$ cat config.mk
export PLATFORM = ihp-sg13g2
export DESIGN_NAME = layer_output_collector
export DESIGN_NICKNAME = d
export VERILOG_FILES = /design/src/rtl/layer_output_collector.sv
export SDC_FILE = /design/constraint.sdc
export NUM_CORES = 1
export LEC_CHECK = 0
export BUFFER_PORTS_ARGS = -buffer_cell sg13g2_buf_2
export CAP_MARGIN = 25
export CORE_MARGIN = 25
export CORE_UTILIZATION = 52
export CTS_BUF_LIST = sg13g2_buf_16
export CTS_CLUSTER_SIZE = 6
export DETAILED_ROUTE_END_ITERATION = 10
export PLACE_DENSITY = 0.87
export SLEW_MARGIN = 20
export SYNTH_ARGS = -nofsm -noshare
export SYNTH_HDL_FRONTEND = slang
export SYNTH_SLANG_ARGS = --single-unit
$ cat constraint.sdc
create_clock -name clk -period 1.2 [get_ports clk]
set_input_delay 0.3 -clock clk [delete_from_list [all_inputs] [get_ports clk]]
set_output_delay 0.3 -clock clk [all_outputs]
set_load 0.005 [all_outputs]
$ cat src/rtl/layer_output_collector.sv
// Deserialises SIZE consecutive accepted words into one packed frame and presents it to the
// downstream consumer under a valid/ready handshake. Words offered while the collector cannot
// take them are discarded and tallied in a saturating counter.
module layer_output_collector #(
    parameter int unsigned SIZE     = 3,
    parameter int unsigned BIT_SIZE = 16,
    parameter int unsigned DROP_W   = 8
) (
    input  logic                         clk,
    input  logic                         rst,
    input  logic                         clear,
    input  logic                         in_valid,
    output logic                         in_ready,
    input  logic [BIT_SIZE-1:0]          y,
    output logic                         out_valid,
    input  logic                         out_ready,
    output logic [SIZE*BIT_SIZE-1:0]     out_data,
    output logic [DROP_W-1:0]            drop_cnt
);

    localparam int unsigned IdxW = (SIZE > 1) ? $clog2(SIZE) : 1;

    typedef enum logic [0:0] {StCollect, StHold} state_e;

    state_e                      state_q, state_d;
    logic [IdxW-1:0]             idx_q, idx_d;
    logic [SIZE*BIT_SIZE-1:0]    data_q, data_d;
    logic [DROP_W-1:0]           drop_q, drop_d;

    // Handshake outputs derived straight from state; in_ready lets a word in during handoff.
    always_comb begin
        in_ready  = (state_q == StCollect) | ((state_q == StHold) & out_ready);
        out_valid = (state_q == StHold);
        out_data  = data_q;
        drop_cnt  = drop_q;
    end

    // Next-state: clear overrides everything, otherwise fill / hold / hand off and count drops.
    always_comb begin
        state_d = state_q;
        idx_d   = idx_q;
        data_d  = data_q;
        drop_d  = drop_q;

        if (clear) begin
            state_d = StCollect;
            idx_d   = '0;
            data_d  = '0;
            drop_d  = '0;
        end else begin
            if (in_valid && !in_ready && (drop_q != {DROP_W{1'b1}})) begin
                drop_d = drop_q + DROP_W'(1);
            end

            unique case (state_q)
                StCollect: begin
                    if (in_valid) begin
                        for (int k = 0; k < int'(SIZE); k++) begin
                            if (idx_q == IdxW'(k)) begin
                                data_d[k*BIT_SIZE +: BIT_SIZE] = y;
                            end
                        end
                        if (idx_q == IdxW'(SIZE - 1)) begin
                            idx_d   = '0;
                            state_d = StHold;
                        end else begin
                            idx_d = idx_q + IdxW'(1);
                        end
                    end
                end
                StHold: begin
                    if (out_ready) begin
                        state_d = StCollect;
                        // A word arriving on the handoff edge becomes word 0 of the next frame.
                        if (in_valid) begin
                            data_d[0 +: BIT_SIZE] = y;
                            idx_d                 = IdxW'(1);
                        end else begin
                            idx_d = '0;
                        end
                    end
                end
                default: state_d = StCollect;
            endcase
        end
    end

    // State register with asynchronous active-low reset.
    always_ff @(posedge clk or negedge rst) begin
        if (!rst) begin
            state_q <= StCollect;
            idx_q   <= '0;
            data_q  <= '0;
            drop_q  <= '0;
        end else begin
            state_q <= state_d;
            idx_q   <= idx_d;
            data_q  <= data_d;
            drop_q  <= drop_d;
        end
    end

endmodule

# Word-level counts from Yosys, hierarchy flattened
# Cells that the tools add are included.
dict set report totals {
  wordCells 53
  output_inout_bits 58
  inputBits 21
  regBits 59
}
dict set report classes {
  bitwise_logic 3
  mux 22
  n_reduce_logical 12
  add_sub_neg 2
  n_eq_ne 8
}
# operator count
set op_table {}
lappend op_table {{$mux W48} 2}
lappend op_table {{$mux W16} 5}
lappend op_table {{$mux W32} 1}
lappend op_table {{$pmux W16 S2} 1}
lappend op_table {{$mux W8} 2}
lappend op_table {{$ne A3 B3 Y1 const B} 3}
lappend op_table {{$add A8 B1 Y8 const B} 1}
lappend op_table {{$mux W2} 4}
lappend op_table {{$ne A8 B8 Y1 const B} 1}
lappend op_table {{$reduce_bool A2 Y1} 4}
lappend op_table {{$reduce_and A3 Y1} 2}
lappend op_table {{$mux W1} 5}
lappend op_table {{$pmux W2 S2} 1}
lappend op_table {{$reduce_and A4 Y1} 1}
lappend op_table {{$ne A3 B2 Y1 const B} 1}
lappend op_table {{$add A2 B1 Y2 const B} 1}
lappend op_table {{$eq A2 B1 Y1 const B} 1}
lappend op_table {{$eq A2 B2 Y1 const B} 1}
lappend op_table {{$logic_and A1 B1 Y1} 2}
lappend op_table {{$logic_not A2 Y1} 1}
lappend op_table {{$ne A2 B2 Y1 const B} 1}
lappend op_table {{$pmux W1 S2} 1}
lappend op_table {{$reduce_and A2 Y1} 1}
lappend op_table {{$and A1 B1 Y1} 1}
lappend op_table {{other kinds (3)} 3}

# Logic depth before layout (Yosys ltp)
# Gate-level depths: netlist (run 1).
dict set report logic_depth {
  ltp_word 7
  ltp_mapped 6
  ltp_nobuf 4
}

# Least setup slack after synthesis (run 1)
# OpenSTA, ideal clock, no wires.
dict set report synth_path {
  kind {input to register}
  start {in out_ready}
  end {reg drop_q[3] (netlist: drop_cnt[3])}
  path_buffers 0
  required_ns 1.078
  path_stages 4
  t_arrival_ns 0.865
  setup_ns 0.122
  slack_ns 0.214
  cell_sequence {nand3b_1 > nor2_2 > nor2b_2 > mux2_1}
}
dict set report synth_between {
  elab_chain_cells 6
}
# item line_no
set synth_lines {}
lappend synth_lines {{start: declaration} 16} ;# input logic out_ready,
lappend synth_lines {{$and A1 B1 Y1} 32} ;# in_ready = (state_q == StCollect) | ((state_q == StHold) & out_ready);
lappend synth_lines {{$or A1 B1 Y1} 32}
lappend synth_lines {{$logic_not A1 Y1} 51} ;# if (in_valid && !in_ready && (drop_q != {DROP_W{1'b1}})) begin
lappend synth_lines {{$logic_and A1 B1 Y1 (2 in series)} 51}
lappend synth_lines {{$reduce_bool A2 Y1 (no line)} -}
lappend synth_lines {{end signal: assignment} 99} ;# drop_q <= drop_d;
lappend synth_lines {{end: declaration} 28} ;# logic [DROP_W-1:0] drop_q, drop_d;
# Every way passes these cells.
# A chain may end at the register's enable or synchronous reset.

# Final worst setup path (run 1)
dict set report layout_path {
  start {reg state_q (netlist: out_valid)}
  end {reg data_q[5] (netlist: out_data[5])}
}
dict set report layout_between {
  elab_chain_cells 3
  word_cells_on_any_way 8
  cone_classes {eq/ne: 4; mux: 2; bitwise: 1; reduce/logical: 1}
}
# item line_no
set layout_lines {}
lappend layout_lines {{start: declaration} 25} ;# state_e state_q, state_d;
lappend layout_lines {{start signal: assignment} 91} ;# state_q <= StCollect;
lappend layout_lines {{start signal: assignment} 96} ;# state_q <= state_d;
lappend layout_lines {{$not A1 Y1} 55} ;# unique case (state_q)
lappend layout_lines {{$ne A3 B2 Y1 (no line), or another cell as far along} -}
lappend layout_lines {{$reduce_and A4 Y1 (no line) / $mux W48 (equally long branches)} -}
lappend layout_lines {{end signal: assignment} 98} ;# data_q <= data_d;
lappend layout_lines {{end: declaration} 27} ;# logic [SIZE*BIT_SIZE-1:0] data_q, data_d;
# Several ways; a longest one is shown, not always the timed one.

==> flow_summary.toml, run 1 <==
[outcome]
status = "complete, but fails checks"
violations = "fanout limit"

[synth]
synth.distinct_cells = 27
synth.avg_cell_area_um2 = 18.1
yosysSeqAreaShare = 0.620
synth_nets = 279
ys_top_cells_by_area = "dfrbpq_1 (62%), nand2_1 (8.1%), o21ai_1 (4.9%)"
synth_warnings = 1
netlist_area_um2 = 4660
netlist_instances = 258
ys_seq_elements = 59
yosysTopAreaCell = "dfrbpq_1"
synth_top_area_share = 0.620

[critical_path]
slowest_delay_ns = 0.25
required_ns = 1.28
cp_slowest_cell = "dfrbpq_1"
worstPathCellList = "or3_1, a21o_1, buf_2, nand2_1, a21oi_1"
path_class = "reg -> reg"
cp.arrival_ns = 1.17
critical-path-top-delay-family = "compound AO/OA/AOI/OAI gates"
cp_max_fo = 8
worstSetupEndpointType = "flop"
cp-start-kind = "flop"
path_buf_inv = 1

[routing]
first_iter_violations = 125
route.metal3.wl_mm = 4.73
vias = 2140
detail-route-antenna-nets = 0
firstDrtPassIters = 5
drc = 0
wl_metal4_um = 110
top_layer = "Metal4"
totalWireLength_mm = 10.2
wl_metal2_mm = 5.31
via_per_inst = 5.72
routedWlPerCell_um = 27.2

[hold_path]
hp-class = "in -> reg"

[timing]
setup_ws_ns = 0.102
tightest_slew_ns = 0.227
setup_tns_ns = 0
hold-worst-slack_ns = 0.269
hold_viol_final = 0
drv_fanout = 1
fin_crit_ns = 1.10
fmax_mhz = 911
maxSlewHeadroom = 0.910
rsz0062_at_grt = "no"
fin_skew_ns = 0.00609
slew_violations = 0
period_share = 0.915
setup_viol_count_final = 0

[clock_tree]
clock_path_buffers = 2
cts.sinks = 59
clockRootBuffer = "buf_16"
postCtsSetupRepairBufs = 0
cts_buffers = 17
ctsHoldBuffers = 0
clk_latency_ns = 0.21
cts_repair_resize_count = 0
cts-htree-levels = 4
clk_pin_slew_ns = 0.02
cts_tree = "done"

[power_and_ir_drop]
p_leak_nw = 194
total_power_w = 0.00587
power_density_nw_per_um2 = 938
ir_worst_vdd_mv = 13.9

[placement]
gp_congestion = 0.521
port_buffers = 78
hpwlAfterDp_mm = 8.06
pre_cts_slack_ns = 0.0454

[floorplanning]
core_um2 = 8530
die_x_um = 145
taps = 0
row_count = 24
dieArea_um2 = 20900
dieHeight_um = 145
start_util = 0.547
ios = 79

[layout]
diodes = 0
finalNetCount = 392
drive_gt1_frac = 0.281
area_delta_synth_final_pct = 34.2
fin_util = 0.733

[global_route]
gr-total-overflow = 0
grt_max_degree = 17
grt_util_all_layers = 0.0682
grt_pass1_vias = 2273
antenna_found_initial = 0
grt_first_pass_wirelength_mm = 15.7

[flow_run]
drv_cap = 0
==> through the flow <==
step | area, µm² | std cells
floorplan | 4660 | 258
global placement | 5460 | 352
detailed placement | 5460 | 352
CTS | 6260 | 374
global route | 6260 | 374
finish | 6260 | 374
==> cells in the mapped netlist <==
library cell and instances:
a21o_1 15, nor2_2 1, nand2_1 52, nand2b_1 1, buf_4 2, a21oi_2 3
and4_1 3, dfrbpq_1 59, buf_8 1, buf_1 4, nor3_1 17, xnor2_1 1
mux2_1 2, nor2b_1 3, nor2b_2 1, o21ai_1 25, nand4_1 1, a21oi_1 17
nand3_1 7, buf_2 6, a22oi_1 1, nor2_1 11, and3_1 1, or3_1 1
nand3b_1 1, and2_1 4, inv_1 18
==> metal layers <==
metal,vias to the layer above,GRT usage
Metal3,31,0.112
Metal1,1144,-
Metal2,965,0.167
Metal5,-,0
Metal4,0,0
==> path summary, 6_finish.rpt <==
path / depth (start not counted) / slack [ns] / start / endpoint
setup / recovery: 5 / 0.10 / out_valid$_DFF_PN0_ / out_data[5]$_DFFE_PN0P_
hold / removal: 3 / 0.27 / y[15] / out_data[15]$_DFFE_PN0P_
setup reg to reg: 5 / 0.10 / out_valid$_DFF_PN0_ / out_data[5]$_DFFE_PN0P_
hold reg to reg: 2 / 0.28 / out_data[30]$_DFFE_PN0P_ / out_data[30]$_DFFE_PN0P_
max in group asynchronous: 3 / 0.51 / rst / out_data[25]$_DFFE_PN0P_
min in group asynchronous: 2 / 0.41 / rst / out_data[6]$_DFFE_PN0P_
==> tightest hold or removal path: stages <==
cell and delay (ns):
buf_2 0.06, nand2_1 0.03, a21oi_1 0.05
==> registers in the layout, indices dropped and copies added (netlist names) <==
signal,count
idx_q,2
out_valid,1
drop_cnt,8
out_data,48
==> where the power goes <==
part / internal [W] / total, W / switching [W]
clock: 0.00205 / 0.00277 / 0.000717
combinational: 0.000124 / 0.000292 / 0.000168
sequential: 0.00278 / 0.00281 / 0.0000328
==> logic make-up after synthesis <==
| logic type | Yosys count | share of synthesized area |
|---|---|---|
| buffers and inverters | 31 | 0.0502 |
| multiplexers | 2 | 0.00778 |
| AO/OA/AOI/OAI | 61 | 0.134 |
| XOR/XNOR | 1 | 0.00311 |
| AND/OR/NAND/NOR | 104 | 0.185 |
| flip-flops | 59 | 0.620 |
==> final cells by class <==
class / count / area (µm²)
Clock buffer: 17 / 771
Clock inverter: 5 / 27.2
Fill cell: 366 / 2280
Inverter: 18 / 98.0
Multi-Input combinational cell: 168 / 1540
Sequential cell: 59 / 2890
Timing Repair Buffer: 107 / 933
==> cells in the final DEF (no fill, tap or decap) <==
| master | synthesis | layout |
|---|---|---|
| and4_1 | 3 | 3 |
| o21ai_1 | 25 | 25 |
| nor2b_2 | 1 | 1 |
| nor2_2 | 1 | 1 |
| a21oi_1 | 17 | 17 |
| a21oi_2 | 3 | 3 |
| a22oi_1 | 1 | 1 |
| nand4_1 | 1 | 1 |
| nand3b_1 | 1 | 1 |
| buf_4 | 2 | 1 |
| nor2_1 | 11 | 11 |
| nand2b_1 | 1 | 1 |
| a21o_1 | 15 | 15 |
| buf_16 | 0 | 17 |
| nor2b_1 | 3 | 3 |
| xnor2_1 | 1 | 1 |
| and2_1 | 4 | 4 |
| and3_1 | 1 | 1 |
| or3_1 | 1 | 1 |
| nor3_1 | 17 | 17 |
| dfrbpq_1 | 59 | 59 |
| nand2_1 | 52 | 52 |
| buf_1 | 4 | 24 |
| nand3_1 | 7 | 7 |
| mux2_1 | 2 | 2 |
| inv_1 | 18 | 23 |
| buf_2 | 6 | 82 |
(Power assumes the default switching activity.)
==> run 2: changes to the inputs <==
Settings changed: ABC_AREA set to 1.
==> flow_summary.toml, run 2 <==
[floorplanning]
die_x_um = 145
core_um2 = 8580
dieHeight_um = 145
dieArea_um2 = 21100
ios = 79
row_count = 24
start_util = 0.552
taps = 0

[critical_path]
cp.arrival_ns = 1.18
cp-start-kind = "flop"
worstSetupEndpointType = "flop"
cp_max_fo = 8
path_class = "reg -> reg"
required_ns = 1.29

[timing]
fmax_mhz = 917
period_share = 0.909
setup_viol_count_final = 0
setup_tns_ns = 0
hold_viol_final = 0
fin_crit_ns = 1.09
fin_skew_ns = 0.0220
rsz0062_at_grt = "no"
maxSlewHeadroom = 0.903
slew_violations = 0
tightest_slew_ns = 0.244
drv_fanout = 1

[synth]
yosys-top-cells-count = "dfrbpq_1 (59), inv_1 (59), o21ai_1 (49)"
netlist_instances = 288
netlist_area_um2 = 4740
synth.avg_cell_area_um2 = 16.4
synth_warnings = 1
synth-main-ff-cell = "dfrbpq_1"
synth_top_area_share = 0.610
yosysTopAreaCell = "dfrbpq_1"
synth_nets = 309
ys_seq_elements = 59
synth.distinct_cells = 22
yosysSeqAreaShare = 0.610
ys_top_cells_by_area = "dfrbpq_1 (61%), o21ai_1 (9.4%), nand3_1 (7.5%)"

[global_route]
gr-total-overflow = 0
grt_max_degree = 17
grt_pass1_vias = 2424
grt_util_all_layers = 0.0720
antenna_found_initial = 0
grt_first_pass_wirelength_mm = 16.7

[power_and_ir_drop]
power_density_nw_per_um2 = 949
p_leak_nw = 184
total_power_w = 0.00617
ir_worst_vdd_mv = 14.5

[routing]
wl_metal2_mm = 5.56
detail-route-antenna-nets = 0
totalWireLength_mm = 10.7
firstDrtPassIters = 4
route.metal3.wl_mm = 4.91
first_iter_violations = 190
drc = 0
via_per_inst = 5.55
wl_metal4_um = 211
routedWlPerCell_um = 25.8
vias = 2299

[layout]
fin_util = 0.758
drive_gt1_frac = 0.300
final_common_cell = "buf_2"
finalNetCount = 432
layout_common_cells = "buf_2 (93), inv_1 (64), dfrbpq_1 (59)"
area_delta_synth_final_pct = 37.4
fillers = 368
diodes = 0
largest_reg_flops = 48

[outcome]
status = "complete, but fails checks"
violations = "fanout limit"

[clock_tree]
clock_path_buffers = 2
clk_latency_ns = 0.22
clockRootBuffer = "buf_16"
ctsHoldBuffers = 0
cts_buffers = 17
clk_pin_slew_ns = 0.02
cts.sinks = 59
cts-htree-levels = 4
cts_tree = "done"

[placement]
gp_congestion = 0.525
port_buffers = 78
hpwlAfterDp_mm = 8.21

[hold_path]
hp-class = "in -> reg"

[flow_run]
drv_cap = 0
run 2: changes by cell type after synthesis, sizes merged, moves of 2 or more:
| cell | change |
|---|---|
| inv | +41 |
| nand3 | +32 |
| nor3 | -11 |
| a21o | -14 |
| mux2 | -2 |
| nand4 | +3 |
| and4 | -3 |
| nor2b | -2 |
| o21ai | +24 |
| a21oi | -14 |
| and2 | -4 |
| nand2 | -21 |
| nand2b | +2 |
run 2: cell type report:
class	instances	area, µm²	area share
Sequential cell	59	2890	0.444
Multi-Input combinational cell	156	1410	0.216
Timing Repair Buffer	118	1090	0.167
Clock buffer	17	771	0.119
Inverter	59	321	0.0494
Clock inverter	5	27.2	0.00418
run 2: timing repair:
| action | CTS | global route |
|---|---|---|
| setup buffers | 0 | 0 |
| setup endpoints to repair | 0 | 11 |
| hold endpoints to repair | 0 | 0 |
| resized for setup | 0 | 2 |
run 2: cell families (layout without fill, tap and decap cells):
| group | after synthesis | in the layout | synth area share |
|---|---|---|---|
| buffers and inverters | 73 | 199 | 0.0931 |
| AND/OR/NAND/NOR | 97 | 97 | 0.179 |
| XOR/XNOR | 2 | 2 | 0.00613 |
| flip-flops | 59 | 59 | 0.610 |
| AO/OA/AOI/OAI | 57 | 57 | 0.111 |
run 2: report_power, final:
group	switching [W]	internal (W)
Clock	0.000721	0.00205
Sequential	0.0000556	0.00288
Combinational	0.000262	0.000210
run 2: routing by layer:
layer / vias to the layer above / share of wire / track usage
Metal1: 1225 / - / -
Metal2: 1030 / 0.52 / 0.179
Metal3: 44 / 0.46 / 0.116
Metal4: 0 / 0.020 / 0.000213
Metal5: - / 0 / 0
run 2: stage by stage:
step,instance area (µm²),setup slack (ns),std cells,hold slack [ns]
finish,6500,0.110,414,0.268
global route,6500,0.000185,414,0.260
CTS,6500,0.00537,414,0.251
detailed placement,5700,0.00906,392,0.281
global placement,5700,0.0626,391,0.277
floorplan,4740,0.199,288,0.276
run 2: worst paths after layout:
| check | from | endpoint | slack [ns] | depth (start not counted) |
|---|---|---|---|---|
| setup / recovery | out_valid$_DFF_PN0_ | out_data[22]$_DFFE_PN0P_ | 0.11 | 6 |
| hold / removal | y[7] | out_data[7]$_DFFE_PN0P_ | 0.27 | 3 |
| setup reg to reg | out_valid$_DFF_PN0_ | out_data[22]$_DFFE_PN0P_ | 0.11 | 6 |
| hold reg to reg | out_data[35]$_DFFE_PN0P_ | out_data[35]$_DFFE_PN0P_ | 0.29 | 2 |
| max in group asynchronous | rst | out_data[23]$_DFFE_PN0P_ | 0.39 | 4 |
| min in group asynchronous | rst | idx_q[0]$_DFFE_PN0P_ | 0.33 | 1 |
run 2: critical path, cell delays in order, from the launching register on:
cell	delay [ns]
dfrbpq_1	0.20
inv_1	0.11
and3_1	0.16
a21o_2	0.17
buf_1	0.18
nand3_1	0.11
o21ai_1	0.05
==> run 3: changes to the inputs <==
Settings changed: CORE_UTILIZATION 52 to 56, CTS_CLUSTER_SIZE 6 to 4, PLACE_DENSITY 0.87 to 0.92.
Clock period 1.2 ns to 1.3 ns, I/O delays scaled along.
==> flow_summary.toml, run 3 (synthesis results as in run 2) <==
[placement]
port_buffers = 78
hpwlAfterDp_mm = 8.48
place_area_um2 = 5610
dp_cells = 386
gp_congestion = 0.542

[layout]
layout_common_cells = "buf_2 (86), inv_1 (64), dfrbpq_1 (59)"
finalNetCount = 428
fillers = 279
diodes = 0
largest_reg_flops = 48
fin_area_um2 = 6430
area_delta_synth_final_pct = 35.7
final_common_cell = "buf_2"
drive_gt1_frac = 0.278
finalNonFillerCells = 410

[timing]
hold-worst-slack_ns = 0.285
setup_viol_count_final = 0
fmax_mhz = 842
maxSlewHeadroom = 0.895
hold_viol_final = 0
period_share = 0.914
drv_fanout = 1
slew_violations = 0
fin_crit_ns = 1.19
fin_skew_ns = 0.00724
rsz0062_at_grt = "no"
tightest_slew_ns = 0.263

[floorplanning]
dieHeight_um = 142
die_x_um = 142
core_um2 = 7930
dieArea_um2 = 20200
ios = 79
taps = 0
start_util = 0.597
row_count = 23

[outcome]
status = "complete, but fails checks"
violations = "fanout limit"

[global_route]
gr-total-overflow = 0
antenna_found_initial = 0
grt_pass1_vias = 2322
grt_max_degree = 17
grt_first_pass_wirelength_mm = 16.9
grt_util_all_layers = 0.0806

[critical_path]
cp.arrival_ns = 1.27
reg2reg_depth = 6
path_buf_inv = 2
cp-start-kind = "flop"
timing.rr.start = "out_valid$_DFF_PN0_"
cp_slowest_cell = "a21o_1"
cp_max_fo = 8
slowest_delay_ns = 0.24
path_class = "reg -> reg"
r2r_setup_slack_ns = 0.11
worstPathCellList = "inv_1, and3_1, a21o_1, buf_2, nand3_1, o21ai_1"
worstSetupEndpointType = "flop"
r2r-end = "out_data[24]$_DFFE_PN0P_"
critical-path-top-delay-family = "buffers and inverters"
required_ns = 1.38

[routing]
first_iter_violations = 312
firstDrtPassIters = 4
wl_metal2_mm = 6.37
routedWlPerCell_um = 27.8
via_per_inst = 5.93
totalWireLength_mm = 11.4
vias = 2433
detail-route-antenna-nets = 0
wl_metal4_um = 621
drc = 0
route.metal3.wl_mm = 4.39

[clock_tree]
clock_path_buffers = 2
cts_tree = "done"
clk_pin_slew_ns = 0.02
cts_buffers = 17
cts-htree-levels = 4
clockRootBuffer = "buf_16"
cts_repair_resize_count = 0
ctsHoldBuffers = 0
clk_latency_ns = 0.21
cts.sinks = 59
postCtsSetupRepairBufs = 0

[flow_run]
drv_cap = 0

[power_and_ir_drop]
ir_worst_vdd_mv = 9.73
p_leak_nw = 155
power_density_nw_per_um2 = 886

[hold_path]
min_path_cells = 2
min-delay-start = "out_data[47]$_DFFE_PN0P_"
min_to = "out_data[47]$_DFFE_PN0P_"
hp-class = "reg -> reg"
## run 3: area by class of cell
type	instances	area, µm²	share of cell area
timing repair buffer	114	1010	0.158
clock buffer	17	771	0.120
multi-input combinational	156	1400	0.218
inverter	59	321	0.0500
clock inverter	5	27.2	0.00423
sequential	59	2890	0.450
## run 3: worst register-to-register path, delay by kind of cell, from the launching register on
kind,cells,stage delay (ns)
buffers and inverters,2,0.29
flip-flops,1,0.21
AO/OA/AOI/OAI,2,0.29
AND/OR/NAND/NOR,2,0.26
## run 3: worst max-delay path by stage
stage          cells after the start  slack, ns                  endpoint           startpoint
2_1_floorplan                      6       0.27  out_data[12]$_DFFE_PN0P_                clear
3_3_place_gp                       7       0.06  out_data[11]$_DFFE_PN0P_            out_ready
3_5_place_dp                       7    -0.0009  out_data[10]$_DFFE_PN0P_                clear
4_1_cts                            6       0.12  out_data[16]$_DFFE_PN0P_  out_valid$_DFF_PN0_
5_1_grt                            6       0.01  out_data[16]$_DFFE_PN0P_  out_valid$_DFF_PN0_
6_report                           6       0.11  out_data[24]$_DFFE_PN0P_  out_valid$_DFF_PN0_
## run 3: metrics by stage
stage / power [W] / TNS [ns] / util / setup slack, ns
floorplan: 0.00289 / 0 / - / 0.274
global placement: 0.00312 / 0 / 0.708 / 0.0646
detailed placement: 0.00314 / -0.000932 / 0.708 / -0.000932
CTS: 0.00572 / 0 / 0.809 / 0.122
global route: 0.00587 / 0 / 0.811 / 0.0100
finish: 0.00570 / 0 / 0.811 / 0.112
## run 3: layer usage
| layer | track usage | part of all wire | vias to the layer above |
|---|---|---|---|
| Metal3 | 0.102 | 0.38 | 109 |
| Metal1 | - | - | 1211 |
| Metal4 | 0 | 0.054 | 2 |
| Metal5 | 0 | 0.0024 | - |
| Metal2 | 0.236 | 0.56 | 1111 |
## run 3: where the power goes
part           internal (W)  total, W  switching, W
logic              0.000174  0.000421      0.000247
clock network       0.00189   0.00257      0.000674
registers           0.00265   0.00271     0.0000549
total               0.00472   0.00570      0.000976
